## config.mk

```make
export PLATFORM = ihp-sg13g2
export DESIGN_NAME = ram_rd_ctrl_wave
export DESIGN_NICKNAME = d
export VERILOG_FILES = /design/src/rtl/ram_rd_ctrl_wave.sv
export SDC_FILE = /design/constraint.sdc
export NUM_CORES = 1
export LEC_CHECK = 0
export ABC_AREA = 1
export BUFFER_PORTS_ARGS = -buffer_cell sg13g2_buf_2
export CAP_MARGIN = 20
export CORE_ASPECT_RATIO = 1.2
export CORE_MARGIN = 24
export CORE_UTILIZATION = 35
export DETAILED_ROUTE_END_ITERATION = 7
export PLACE_DENSITY = 0.58
export SLEW_MARGIN = 0
export SYNTH_ARGS = -nofsm -noshare
export SYNTH_HDL_FRONTEND = slang
export SYNTH_SLANG_ARGS = --single-unit
```

## constraint.sdc

```tcl
create_clock -name clk -period 6.9 [get_ports clk]
set_clock_uncertainty 0.05 [all_clocks]
set_input_delay 0.345 -clock clk [delete_from_list [all_inputs] [get_ports clk]]
set_output_delay 0.345 -clock clk [all_outputs]
set_load 0.02 [all_outputs]
```

## src/rtl/ram_rd_ctrl_wave.sv

```systemverilog
// Spectrum RAM read controller: scans for the fundamental bin, then reads its
// 2nd..5th harmonics and presents the results with a one-cycle done pulse.
module ram_rd_ctrl_wave #(
    parameter int unsigned DEPTH   = 254,
    parameter int unsigned DC_SKIP = 2
) (
    input  logic        clk,
    input  logic        rst,
    input  logic        wr_done,
    input  logic [15:0] rd_data,
    output logic [7:0]  rd_addr,
    output logic        rd_en,
    output logic        busy,
    output logic [7:0]  fund_addr,
    output logic [15:0] fund_amp,
    output logic [15:0] h2_amp,
    output logic [15:0] h3_amp,
    output logic [15:0] h4_amp,
    output logic [15:0] h5_amp,
    output logic        done
);

    localparam int unsigned AW = 8;
    localparam int unsigned DW = 16;
    localparam int unsigned HW = 11;

    typedef enum logic [2:0] {
        IDLE, SCAN, SCAN_FLUSH, HARM, HARM_FLUSH, DONE
    } state_t;

    state_t        state, state_nxt;
    logic          wr_done_d, armed, start_q;
    logic [1:0]    kidx, kidx_nxt;
    logic          rd_en_d, hslot_d;
    logic [1:0]    hidx_d;
    logic [AW-1:0] addr_d;
    logic [AW-1:0] run_idx, run_idx_nxt;
    logic [DW-1:0] run_amp, run_amp_nxt;
    logic [DW-1:0] h_amp [4];

    logic          rd_en_nxt, busy_nxt, done_nxt;
    logic [AW-1:0] rd_addr_nxt;
    logic          clr_c, ld_fund_c, harm_issue_c, run_upd_c;
    logic [AW-1:0] hsrc_c;
    logic [2:0]    mult_c;
    logic [HW-1:0] haddr_c;

    assign h2_amp = h_amp[0];
    assign h3_amp = h_amp[1];
    assign h4_amp = h_amp[2];
    assign h5_amp = h_amp[3];

    // Running peak: strict greater-than keeps the lowest index on ties
    always_comb begin
        run_upd_c   = rd_en_d && !hslot_d && (rd_data > run_amp);
        run_idx_nxt = run_upd_c ? addr_d  : run_idx;
        run_amp_nxt = run_upd_c ? rd_data : run_amp;
    end

    // Next-state and registered-output values
    always_comb begin
        state_nxt    = state;
        rd_en_nxt    = 1'b0;
        rd_addr_nxt  = rd_addr;
        busy_nxt     = busy;
        done_nxt     = 1'b0;
        kidx_nxt     = kidx;
        clr_c        = 1'b0;
        ld_fund_c    = 1'b0;
        harm_issue_c = 1'b0;
        hsrc_c       = fund_addr;

        case (state)
            IDLE, DONE: begin
                state_nxt = IDLE;
                busy_nxt  = 1'b0;
                if (start_q) begin
                    state_nxt   = SCAN;
                    rd_addr_nxt = AW'(DC_SKIP);
                    rd_en_nxt   = 1'b1;
                    busy_nxt    = 1'b1;
                    clr_c       = 1'b1;
                end
            end
            SCAN: begin
                if (rd_addr == AW'(DEPTH - 1)) begin
                    state_nxt = SCAN_FLUSH;
                end else begin
                    rd_addr_nxt = rd_addr + AW'(1);
                    rd_en_nxt   = 1'b1;
                end
            end
            SCAN_FLUSH: begin
                // last scan word lands this cycle, so use the updated peak
                state_nxt    = HARM;
                kidx_nxt     = 2'd0;
                ld_fund_c    = 1'b1;
                hsrc_c       = run_idx_nxt;
                harm_issue_c = 1'b1;
            end
            HARM: begin
                if (kidx == 2'd3) begin
                    state_nxt = HARM_FLUSH;
                end else begin
                    kidx_nxt     = kidx + 2'd1;
                    harm_issue_c = 1'b1;
                end
            end
            HARM_FLUSH: begin
                state_nxt = DONE;
                done_nxt  = 1'b1;
                busy_nxt  = 1'b0;
            end
            default: begin
                state_nxt = IDLE;
                busy_nxt  = 1'b0;
            end
        endcase

        mult_c  = 3'(kidx_nxt) + 3'd2;
        haddr_c = HW'(hsrc_c) * HW'(mult_c);
        if (harm_issue_c && (haddr_c <= HW'(DEPTH - 1))) begin
            rd_en_nxt   = 1'b1;
            rd_addr_nxt = haddr_c[AW-1:0];
        end
    end

    always_ff @(posedge clk or posedge rst) begin
        if (rst) begin
            state     <= IDLE;
            wr_done_d <= 1'b0;
            armed     <= 1'b0;
            start_q   <= 1'b0;
            kidx      <= 2'd0;
            rd_en     <= 1'b0;
            rd_addr   <= '0;
            busy      <= 1'b0;
            done      <= 1'b0;
            rd_en_d   <= 1'b0;
            hslot_d   <= 1'b0;
            hidx_d    <= 2'd0;
            addr_d    <= '0;
            run_idx   <= '0;
            run_amp   <= '0;
            fund_addr <= '0;
            fund_amp  <= '0;
            for (int i = 0; i < 4; i++) h_amp[i] <= '0;
        end else begin
            state     <= state_nxt;
            // first sample after reset only primes the edge detector
            armed     <= 1'b1;
            wr_done_d <= wr_done;
            start_q   <= armed & wr_done & ~wr_done_d;
            kidx      <= kidx_nxt;
            rd_en     <= rd_en_nxt;
            rd_addr   <= rd_addr_nxt;
            busy      <= busy_nxt;
            done      <= done_nxt;
            rd_en_d   <= rd_en;
            hslot_d   <= (state == HARM);
            hidx_d    <= kidx;
            addr_d    <= rd_addr;

            if (clr_c) begin
                run_idx   <= AW'(DC_SKIP);
                run_amp   <= '0;
                fund_addr <= '0;
                fund_amp  <= '0;
                for (int i = 0; i < 4; i++) h_amp[i] <= '0;
            end else begin
                run_idx <= run_idx_nxt;
                run_amp <= run_amp_nxt;
                if (ld_fund_c) begin
                    fund_addr <= run_idx_nxt;
                    fund_amp  <= run_amp_nxt;
                end
                // out-of-range harmonics had no read issued and load zero
                if (hslot_d) h_amp[hidx_d] <= rd_en_d ? rd_data : '0;
            end
        end
    end

endmodule

```

==> impl_metrics.env, run 1 <==
export IMPL_grt_start_max_net_pins=17
export IMPL_n_antenna_cell=0
export IMPL_insertion_delay_ns=0.37
export IMPL_cap_violations=0
export IMPL_fillerInstances=2111
export IMPL_final_area_sq_um=15300
export IMPL_root_buffer="buf_8"
export IMPL_die_area_sq_um=56000
export IMPL_nNetsFinal=1017
export IMPL_violations="max-fanout violations"
export IMPL_tns_ns=0
export IMPL_tightest_slew_ns=0.721
export IMPL_hp_class="in -> reg"
export IMPL_ctsResizeCount=0
export IMPL_worst_path_buf_inv=6
export IMPL_use_metal2_pct=15.8
export IMPL_ios=118
export IMPL_portBuffers=117
export IMPL_die_h_um=254
export IMPL_grt_busiest_layer="Metal2"
export IMPL_core_sq_um=34400
export IMPL_period_needed_ns=3.08
export IMPL_grt_usage_pct=6.34
export IMPL_routed_via_density=5.54
export IMPL_vdd_drop_max_uv=4440
export IMPL_wl_per_cell_um=26.0
export IMPL_cp_end_kind="flop"
export IMPL_vias=5597
export IMPL_dp_cells=947
export IMPL_finalWirelength_um=26300
export IMPL_ant_nets=0
export IMPL_grt_antenna_before_repair=0
export IMPL_fin_crit_sh_pct=44.7
export IMPL_cpMostUsedCell="nand2_2"
export IMPL_dp_slack_ns=3.59
export IMPL_critPathLaunchType="flop"
export IMPL_cts_setup_buffers=0
export IMPL_initialDrtViolationCount=255
export IMPL_synthToLayoutAreaGrowth_pct=22.8
export IMPL_numCtsBuffers=49
export IMPL_utilization_pct=44.4
export IMPL_slew_viol_final=0
export IMPL_r2r_cells=25
export IMPL_multi_input_area_sq_um=4470
export IMPL_fin_ws_ns=3.82
export IMPL_synth_area_per_cell_sq_um=15.6
export IMPL_fin_cells=1011
export IMPL_rows=53
export IMPL_synth_seq_area_share_pct=56.3
export IMPL_initial_core_util_pct=36.1
export IMPL_p_leak_nw=1280
export IMPL_synthCells=799
export IMPL_rsz0062_at_grt="false"
export IMPL_cts_tree="done"
export IMPL_taps=0
export IMPL_finalPower_mw=3.85
export IMPL_slowest_delay_ns=0.24
export IMPL_drive_gt1_share_pct=20.6
export IMPL_cp_slowest_cell="buf_1"
export IMPL_drv_fanout=1
export IMPL_clk_path_buf_depth=3
export IMPL_yosysMostFrequentCell="nand2_1"
export IMPL_ctsHoldBuffers=0
export IMPL_htreeDepth=5
export IMPL_grt_first_pass_wirelength_um=40600
export IMPL_dr_pass1_iters=4
export IMPL_grt_pass1_vias=5984
export IMPL_path_max_fanout=8
export IMPL_syn_cell_area_sq_um=12400
export IMPL_hold_viol_final=0
export IMPL_power_density_nw_per_um2=252
export IMPL_yosysTopAreaCellShare_pct=56.3
export IMPL_metal3_usage_pct=10.1
export IMPL_worstPathArrival_ns=3.28
export IMPL_synthTopCellsByArea="dfrbpq_1 (56%), nand2_1 (9.0%), o21ai_1 (6.9%)"
export IMPL_syn_nets=818
export IMPL_clock_sinks=143
export IMPL_die_w_um=220
export IMPL_synth_top_cell_by_area="dfrbpq_1"
export IMPL_dpl_cell_area_sq_um=13700
export IMPL_gp_congestion=0.541
export IMPL_slew_limit_headroom_pct=71.2
export IMPL_grt_ovfl_total=0
export IMPL_path_clk_slew_ns=0.03
export IMPL_setup_viol=0
export IMPL_cp_num_cells=25
export IMPL_synth_commonest_cells="nand2_1 (155), dfrbpq_1 (143), inv_1 (125), o21ai_1 (94), nor2_1 (60)"
export IMPL_seq_area_sq_um=7010
export IMPL_synth_cell_types=31
export IMPL_crit_type="reg -> reg"
export IMPL_status="complete, but fails checks"
export IMPL_drc=0
export IMPL_dpl_hpwl_um=20800
export IMPL_fmax_mhz=324
export IMPL_holdPathStages=1
export IMPL_critPathTopFamily="simple AND/OR/NAND/NOR gates"
export IMPL_synth_warnings=1
export IMPL_yosys_most_used_dff="dfrbpq_1"
export IMPL_holdWs_ns=0.0269
export IMPL_crit_required_ns=7.10
export IMPL_grt_util_metal4_pct=0
export IMPL_ys_ff_latch=143
-- routing by layer --
layer / wire length [um] / vias to the layer above
Metal4: 274 / 6
Metal5: 90 / -
Metal1: - / 3048
Metal2: 14400 / 2489
Metal3: 11500 / 54
-- area by class of cell --
cell class / count / share of cell area (%)
Timing Repair Buffer: 170 / 9.47
Multi-Input combinational cell: 498 / 29.3
Tie cell: 1 / 0.0475
Sequential cell: 143 / 45.9
Clock inverter: 15 / 0.535
Clock buffer: 49 / 9.85
Inverter: 135 / 4.95
-- cell usage in the layout, fill, tap and decap left out, types with 18 or more instances in the layout --
| cell | synthesis | final |
|---|---|---|
| nor2_1 | 60 | 60 |
| nand3_1 | 44 | 44 |
| nand2_2 | 20 | 20 |
| mux2_1 | 18 | 18 |
| buf_2 | 1 | 117 |
| nand2_1 | 155 | 155 |
| inv_1 | 125 | 140 |
| buf_1 | 19 | 53 |
| a21oi_1 | 34 | 34 |
| o21ai_1 | 94 | 94 |
| dfrbpq_1 | 143 | 143 |
| buf_8 | 2 | 33 |
-- state kept, by name, indices dropped and copies added, names as in the netlist --
register / flops
done: 1
start_q: 1
rd_en_d: 1
wr_done_d: 1
rd_en: 1
run_amp: 16
rd_addr: 8
h4_amp: 16
armed: 1
busy: 1
fund_amp: 16
addr_d: 8
hslot_d: 1
kidx: 2
h2_amp: 16
hidx_d: 2
h5_amp: 16
run_idx: 8
fund_addr: 8
h3_amp: 16
state: 3
-- final timing paths --
path | slack (ns) | endpoint | from
worst max-delay path | 3.82 | rd_addr[0]$_DFFE_PP0P_ | state[1]$_DFFE_PP0P_
worst min register to register | 0.16 | rd_en_d$_DFF_PP0_ | rd_en$_DFF_PP0_
worst max register to register | 3.82 | rd_addr[0]$_DFFE_PP0P_ | state[1]$_DFFE_PP0P_
max in group asynchronous | 5.23 | run_amp[3]$_DFF_PP0_ | rst
min in group asynchronous | 0.25 | run_amp[14]$_DFF_PP0_ | rst
worst min-delay path | 0.03 | wr_done_d$_DFF_PP0_ | wr_done
-- cell families (layout without fill, tap and decap cells) --
logic type,after synthesis,count (layout),synth area share (%)
AOI/OAI and AO/OA,141,141,10.7
xor gates and xnor gates,13,13,1.52
buffers and inverters,157,369,7.65
DFF,143,143,56.3
muxes,18,18,2.63
other,1,1,0.0584
and+or+nand+nor,326,326,21.2
-- report_power, final --
group	total [mW]	internal (mW)	switching (mW)
sequential	1.69	1.57	0.123
combinational	1.16	0.447	0.715
clock	0.997	0.693	0.303
No activity file was read; power rests on OpenSTA's default activity.
==> run 2, diff against run 1 <==
Settings changed: PLACE_DENSITY 0.58 to 0.6.
Clock period 6.9 ns to 2.5 ns, I/O delays scaled along.
==> run 2 against run 1 <==
The run ends with max-fanout violations, negative setup slack unresolved; total power grew to 2.9 times the previous value; worst hold slack lost 0.0091 ns; clock power grew to 2.8 times the previous value; global-route usage grew 0.24 points; largest power group unchanged; highest routed layer unchanged.
==> impl_metrics.env, run 2 (synthesis results as in run 1) <==
export IMPL_status="complete, but fails checks"
export IMPL_violations="max-fanout violations, negative setup slack"
export IMPL_min_from="rd_data[5]"
export IMPL_fillerInstances=2060
export IMPL_taps=0
export IMPL_crit_required_ns=2.70
export IMPL_clk_path_buf_depth=3
export IMPL_wl_metal2_um=15000
export IMPL_n_antenna_cell=0
export IMPL_wl_per_cell_um=23.8
export IMPL_ant_nets=0
export IMPL_die_w_um=220
export IMPL_initialDrtViolationCount=235
export IMPL_finalPower_mw=11.3
export IMPL_grt_antenna_before_repair=0
export IMPL_fmax_mhz=376
export IMPL_wl_metal3_um=12000
export IMPL_grt_start_max_net_pins=17
export IMPL_seq_area_sq_um=7010
export IMPL_die_area_sq_um=56000
export IMPL_rows=53
export IMPL_final_area_sq_um=16600
export IMPL_die_h_um=254
export IMPL_reg2reg_from="run_amp[14]$_DFF_PP0_"
export IMPL_drive_gt1_share_pct=21.1
export IMPL_slowest_delay_ns=0.19
export IMPL_cap_violations=0
export IMPL_route_metal4_wl_um=558
export IMPL_rsz0062_at_grt="true"
export IMPL_grt_ovfl_total=0
export IMPL_hold_viol_final=0
export IMPL_setup_viol=9
export IMPL_critPathLaunchType="flop"
export IMPL_crit_type="reg -> reg"
export IMPL_htreeDepth=5
export IMPL_cp_slowest_cell="dfrbpq_1"
export IMPL_dp_slack_ns=-0.249
export IMPL_drv_fanout=1
export IMPL_final_common_cell="buf_1"
export IMPL_p_leak_nw=1210
export IMPL_drc=0
export IMPL_dpl_cell_area_sq_um=14600
export IMPL_synthToLayoutAreaGrowth_pct=33.6
export IMPL_clock_sinks=143
export IMPL_cts_tree="done"
export IMPL_final_cell_mix="buf_1 (179), nand2_1 (147), dfrbpq_1 (142), inv_1 (134), buf_2 (125)"
export IMPL_r2r_cells=30
export IMPL_core_sq_um=34400
export IMPL_path_max_fanout=8
export IMPL_grt_first_pass_wirelength_um=42400
export IMPL_vdd_drop_max_uv=9020
export IMPL_tns_ns=-1.23
export IMPL_period_needed_ns=2.66
export IMPL_grt_pass1_vias=6376
export IMPL_root_buffer="buf_8"
export IMPL_hp_class="in -> reg"
export IMPL_critPathLaunch="run_amp[14]$_DFF_PP0_"
export IMPL_worstPathArrival_ns=2.86
export IMPL_nNetsFinal=1166
export IMPL_multi_input_area_sq_um=4530
export IMPL_holdPathStages=4
export IMPL_holdWs_ns=0.0178
export IMPL_initial_core_util_pct=36.1
export IMPL_dr_pass1_iters=5
export IMPL_fin_ws_ns=-0.162
export IMPL_ios=118
export IMPL_dpl_hpwl_um=21600
export IMPL_cp_end_kind="flop"
export IMPL_cpMostUsedCell="nand2_2"
export IMPL_path_clk_slew_ns=0.03
export IMPL_tightest_slew_ns=0.397
export IMPL_gp_congestion=0.545
export IMPL_insertion_delay_ns=0.37
export IMPL_vias=6154
export IMPL_finalWirelength_um=27600
export IMPL_slew_limit_headroom_pct=84.2
export IMPL_power_density_nw_per_um2=682
export IMPL_routed_via_density=5.31
export IMPL_numCtsBuffers=49
export IMPL_grt_usage_pct=6.58
export IMPL_fin_crit_sh_pct=106
export IMPL_portBuffers=117
export IMPL_slew_viol_final=0
==> run 2: cell count changes in the layout (fill, tap and decap cells not counted), sizes merged <==
| cell | previous run | this run |
|---|---|---|
| buf | 219 | 359 |
| dlygate4sd3 | 0 | 9 |
==> run 2: final timing paths <==
path / end / slack [ns]
max: rd_addr[0]$_DFFE_PP0P_ / -0.16
min: run_amp[5]$_DFF_PP0_ / 0.02
max reg2reg: rd_addr[0]$_DFFE_PP0P_ / -0.16
min reg2reg: rd_en_d$_DFF_PP0_ / 0.17
max in group asynchronous: addr_d[3]$_DFF_PP0_ / 1.25
min in group asynchronous: h5_amp[14]$_DFFE_PP0P_ / 0.38
==> run 2: per-layer routing <==
metal,GRT usage [%],share of wire (%),up-vias
Metal1,-,-,3346
Metal4,0.0934,2.0,4
Metal5,0,0.036,-
Metal2,16.5,54,2731
Metal3,10.3,44,73
==> run 2: critical path: cells and delay by family, from the launching register on <==
kind / cells / cell delay [ns]
xor+xnor: 2 / 0.35
simple gates: 17 / 1.13
buf+inv: 8 / 0.53
compound gates: 3 / 0.27
flops: 1 / 0.19
==> run 2: area by class of cell <==
| type | instances | area share, % |
|---|---|---|
| tie | 1 | 0.0437 |
| timing repair buffer | 319 | 16.4 |
| clock inverter | 15 | 0.491 |
| sequential | 143 | 42.2 |
| inverter | 135 | 4.62 |
| multi-input combinational | 498 | 27.3 |
| clock buffer | 49 | 9.05 |
==> run 2: what timing repair did <==
item | 4_1_cts | 5_1_grt
pin swaps | 21 | 14
gates resized for setup | 23 | 7
hold endpoints to repair | 11 | 0
endpoints found under the setup margin | 9 | 9
hold buffers | 9 | 0
setup buffers | 15 | 5
==> run 2: power breakdown <==
group / internal, mW / switching [mW] / total, mW
registers: 4.34 / 0.331 / 4.67
clock network: 1.91 / 0.833 / 2.75
logic: 1.70 / 2.21 / 3.91
==> run 2: metrics by stage <==
stage,utilization (%),std cells
3_3_place_gp,42.4,1067
6_report,48.3,1160
4_1_cts,48.1,1155
3_5_place_dp,42.4,1067
5_1_grt,48.3,1160
2_1_floorplan,-,799
==> run 3, diff against run 2 <==
Settings changed: ABC_AREA 1 to 0, PLACE_DENSITY 0.6 to 0.59.
==> run 3 against run 2 <==
The flow still finishes with violations (max-fanout violations, negative setup slack); die area rose by 5.5%; cell count rose by 6.0%; clock-buffer cell count did not move; non-clock buffer count rose by 70; sequential share of layout area fell by 2.4 points; register-to-register slack got worse by 0.11 ns; highest routed layer unchanged; sequential power rose by 7.3%.
==> impl_metrics.env, run 3 <==
export IMPL_status="complete, but fails checks"
export IMPL_violations="max-fanout violations, negative setup slack"
export IMPL_cts_tree="done"
export IMPL_synth_warnings=1
export IMPL_grt_ovfl_total=0
export IMPL_power_density_nw_per_um2=738
export IMPL_rsz0062_at_grt="true"
export IMPL_dpl_hpwl_um=25200
export IMPL_ant_nets=0
export IMPL_yosysMostFrequentCell="dfrbpq_1"
export IMPL_nNetsFinal=1236
export IMPL_worstPathArrival_ns=2.98
export IMPL_setup_viol=9
export IMPL_fin_cells=1230
export IMPL_synth_top_cell_by_area="dfrbpq_1"
export IMPL_fin_crit_sh_pct=111
export IMPL_wl_per_cell_um=26.9
export IMPL_ios=118
export IMPL_initialDrtViolationCount=365
export IMPL_synth_cell_types=34
export IMPL_yosysTopAreaCellShare_pct=52.7
export IMPL_clock_sinks=143
export IMPL_p_switching_mw=4.32
export IMPL_n_antenna_cell=0
export IMPL_path_clk_slew_ns=0.03
export IMPL_internal_power_mw=8.70
export IMPL_core_sq_um=36900
export IMPL_reg2reg_to="rd_en$_DFF_PP0_"
export IMPL_vdd_drop_max_uv=9090
export IMPL_routed_via_density=5.90
export IMPL_dp_slack_ns=-0.358
export IMPL_holdWs_ns=0.0103
export IMPL_die_h_um=262
export IMPL_path_max_fanout=6
export IMPL_slew_viol_final=0
export IMPL_dr_pass1_iters=4
export IMPL_tightest_slew_ns=0.452
export IMPL_synthToLayoutAreaGrowth_pct=32.8
export IMPL_syn_cell_area_sq_um=13300
export IMPL_clkPwrFrac_pct=21.2
export IMPL_crit_type="reg -> reg"
export IMPL_finalWirelength_um=33100
export IMPL_reg2reg_from="run_amp[7]$_DFF_PP0_"
export IMPL_gp_congestion=0.561
export IMPL_grt_pass1_vias=7383
export IMPL_die_area_sq_um=59100
export IMPL_taps=0
export IMPL_wl_metal3_um=15200
export IMPL_r2r_cells=21
export IMPL_seqPwrFrac_pct=38.5
export IMPL_drv_fanout=1
export IMPL_r2r_slack_ns=-0.27
export IMPL_tns_ns=-2.12
export IMPL_swShare_pct=33.2
export IMPL_slew_limit_headroom_pct=82.0
export IMPL_grt_first_pass_wirelength_um=50500
export IMPL_synthTopCellsByArea="dfrbpq_1 (53%), a22oi_1 (5.8%), nand2_1 (4.6%)"
export IMPL_cap_violations=0
export IMPL_final_cell_mix="buf_1 (230), buf_2 (143), dfrbpq_1 (140), inv_1 (105), nand2_1 (83)"
export IMPL_dp_cells=1124
export IMPL_clk_path_buf_depth=3
export IMPL_pwr_share_comb_pct=40.3
export IMPL_fmax_mhz=361
export IMPL_synth_area_per_cell_sq_um=15.8
export IMPL_utilization_pct=47.8
export IMPL_synth_seq_area_share_pct=52.7
export IMPL_die_w_um=226
export IMPL_hold_viol_final=0
export IMPL_ys_ff_latch=143
export IMPL_syn_nets=859
export IMPL_grt_start_max_net_pins=17
export IMPL_hp_class="in -> async"
export IMPL_grt_antenna_before_repair=0
export IMPL_numCtsBuffers=49
export IMPL_wl_metal2_um=17100
export IMPL_endpoint="rd_en$_DFF_PP0_"
export IMPL_final_common_cell="buf_1"
export IMPL_portBuffers=117
export IMPL_fin_ws_ns=-0.273
export IMPL_yosys_most_used_dff="dfrbpq_1"
export IMPL_htreeDepth=5
export IMPL_p_leak_nw=1310
export IMPL_synthCells=840
export IMPL_crit_required_ns=2.71
export IMPL_cp_end_kind="flop"
export IMPL_insertion_delay_ns=0.37
export IMPL_grt_usage_pct=7.38
export IMPL_drive_gt1_share_pct=17.9
export IMPL_critPathLaunchType="flop"
export IMPL_period_needed_ns=2.77
export IMPL_critPathLaunch="run_amp[7]$_DFF_PP0_"
export IMPL_vias=7252
export IMPL_root_buffer="buf_8"
export IMPL_drc=0
export IMPL_synth_commonest_cells="dfrbpq_1 (143), inv_1 (92), nand2_1 (84), a22oi_1 (71), nor2_1 (63)"
export IMPL_rows=55
export IMPL_initial_core_util_pct=36.0
export IMPL_route_metal4_wl_um=706
export IMPL_top_layer="Metal5"
[run 3: layer usage]
layer | GRT usage (%) | up-vias
Metal3 | 12.1 | 132
Metal5 | 0 | -
Metal2 | 18.0 | 3370
Metal1 | - | 3747
Metal4 | 0.0883 | 3
[run 3: how the worst min path moves through the flow]
stage               cells past startpoint                       to  slack, ns           startpoint
detailed placement                      1        start_q$_DFF_PP0_       0.17  wr_done_d$_DFF_PP0_
finish                                  2  fund_amp[1]$_DFFE_PP0P_       0.01                  rst
CTS                                     4    h3_amp[4]$_DFFE_PP0P_      0.001           rd_data[4]
global placement                        1        start_q$_DFF_PP0_       0.17  wr_done_d$_DFF_PP0_
global route                            2  fund_amp[1]$_DFFE_PP0P_      0.008                  rst
floorplan                               0      wr_done_d$_DFF_PP0_       0.11              wr_done
[run 3: layout make-up]
cell class | count | area [sq um]
tie cells | 1 | 7.26
fillers | 2232 | 19300
inverters | 92 | 504
multi-input cells | 541 | 5310
flip-flops and latches | 143 | 7010
clock inverters | 15 | 81.6
clock buffers | 49 | 1500
repair buffers | 389 | 3230
[run 3: power groups by stage]
stage               clock (mW)  sequential, mW  combinational, mW
finish                    2.76            5.01               5.25
floorplan                    0            5.27               2.65
detailed placement           0            5.03               4.94
CTS                       2.78            5.02               5.18
global placement             0            5.03               4.90
global route              2.90            5.09               5.81
[run 3: worst max-delay path, stage by stage (launching register included)]
cell	delay [ns]
dfrbpq_2	0.20
nor2b_1	0.08
nor4_2	0.17
nand3b_1	0.13
a221oi_1	0.23
nor3_2	0.13
buf_2	0.11
o21ai_1	0.15
o21ai_1	0.12
a221oi_1	0.16
buf_2	0.12
buf_1	0.07
nor2_1	0.04
a221oi_1	0.19
buf_1	0.13
o21ai_1	0.08
a21o_1	0.15
nor2_2	0.08
buf_2	0.11
buf_1	0.07
buf_2	0.07
inv_2	0.02
[run 3: timing repair]
item	in CTS	in global routing
hold buffers	13	0
resized for setup	20	8
setup endpoints to repair	9	9
pin swaps	18	19
cloned	0	0
setup buffers	24	7
endpoints found under the hold margin	20	0
[run 3: through the flow]
| step | instance area (sq um) | power (mW) |
|---|---|---|
| final | 17700 | 13.0 |
| after global routing | 17700 | 13.8 |
| after CTS | 17600 | 13.0 |
| after detailed placement | 15500 | 9.96 |
| after global placement | 15500 | 9.93 |
| after floorplan | 13400 | 7.93 |
[run 3: kinds of logic (layout without fill, tap and decap cells)]
group                  Yosys count  after routing  synth area share, %
other                            1              1               0.0546
AO/OA/AOI/OAI                  217            217                 16.8
flip-flops                     143            143                 52.7
AND/OR/NAND/NOR                299            299                 19.7
XOR/XNOR                        18             18                 1.97
buffers and inverters          155            545                 7.88
multiplexers                     7              7                0.955
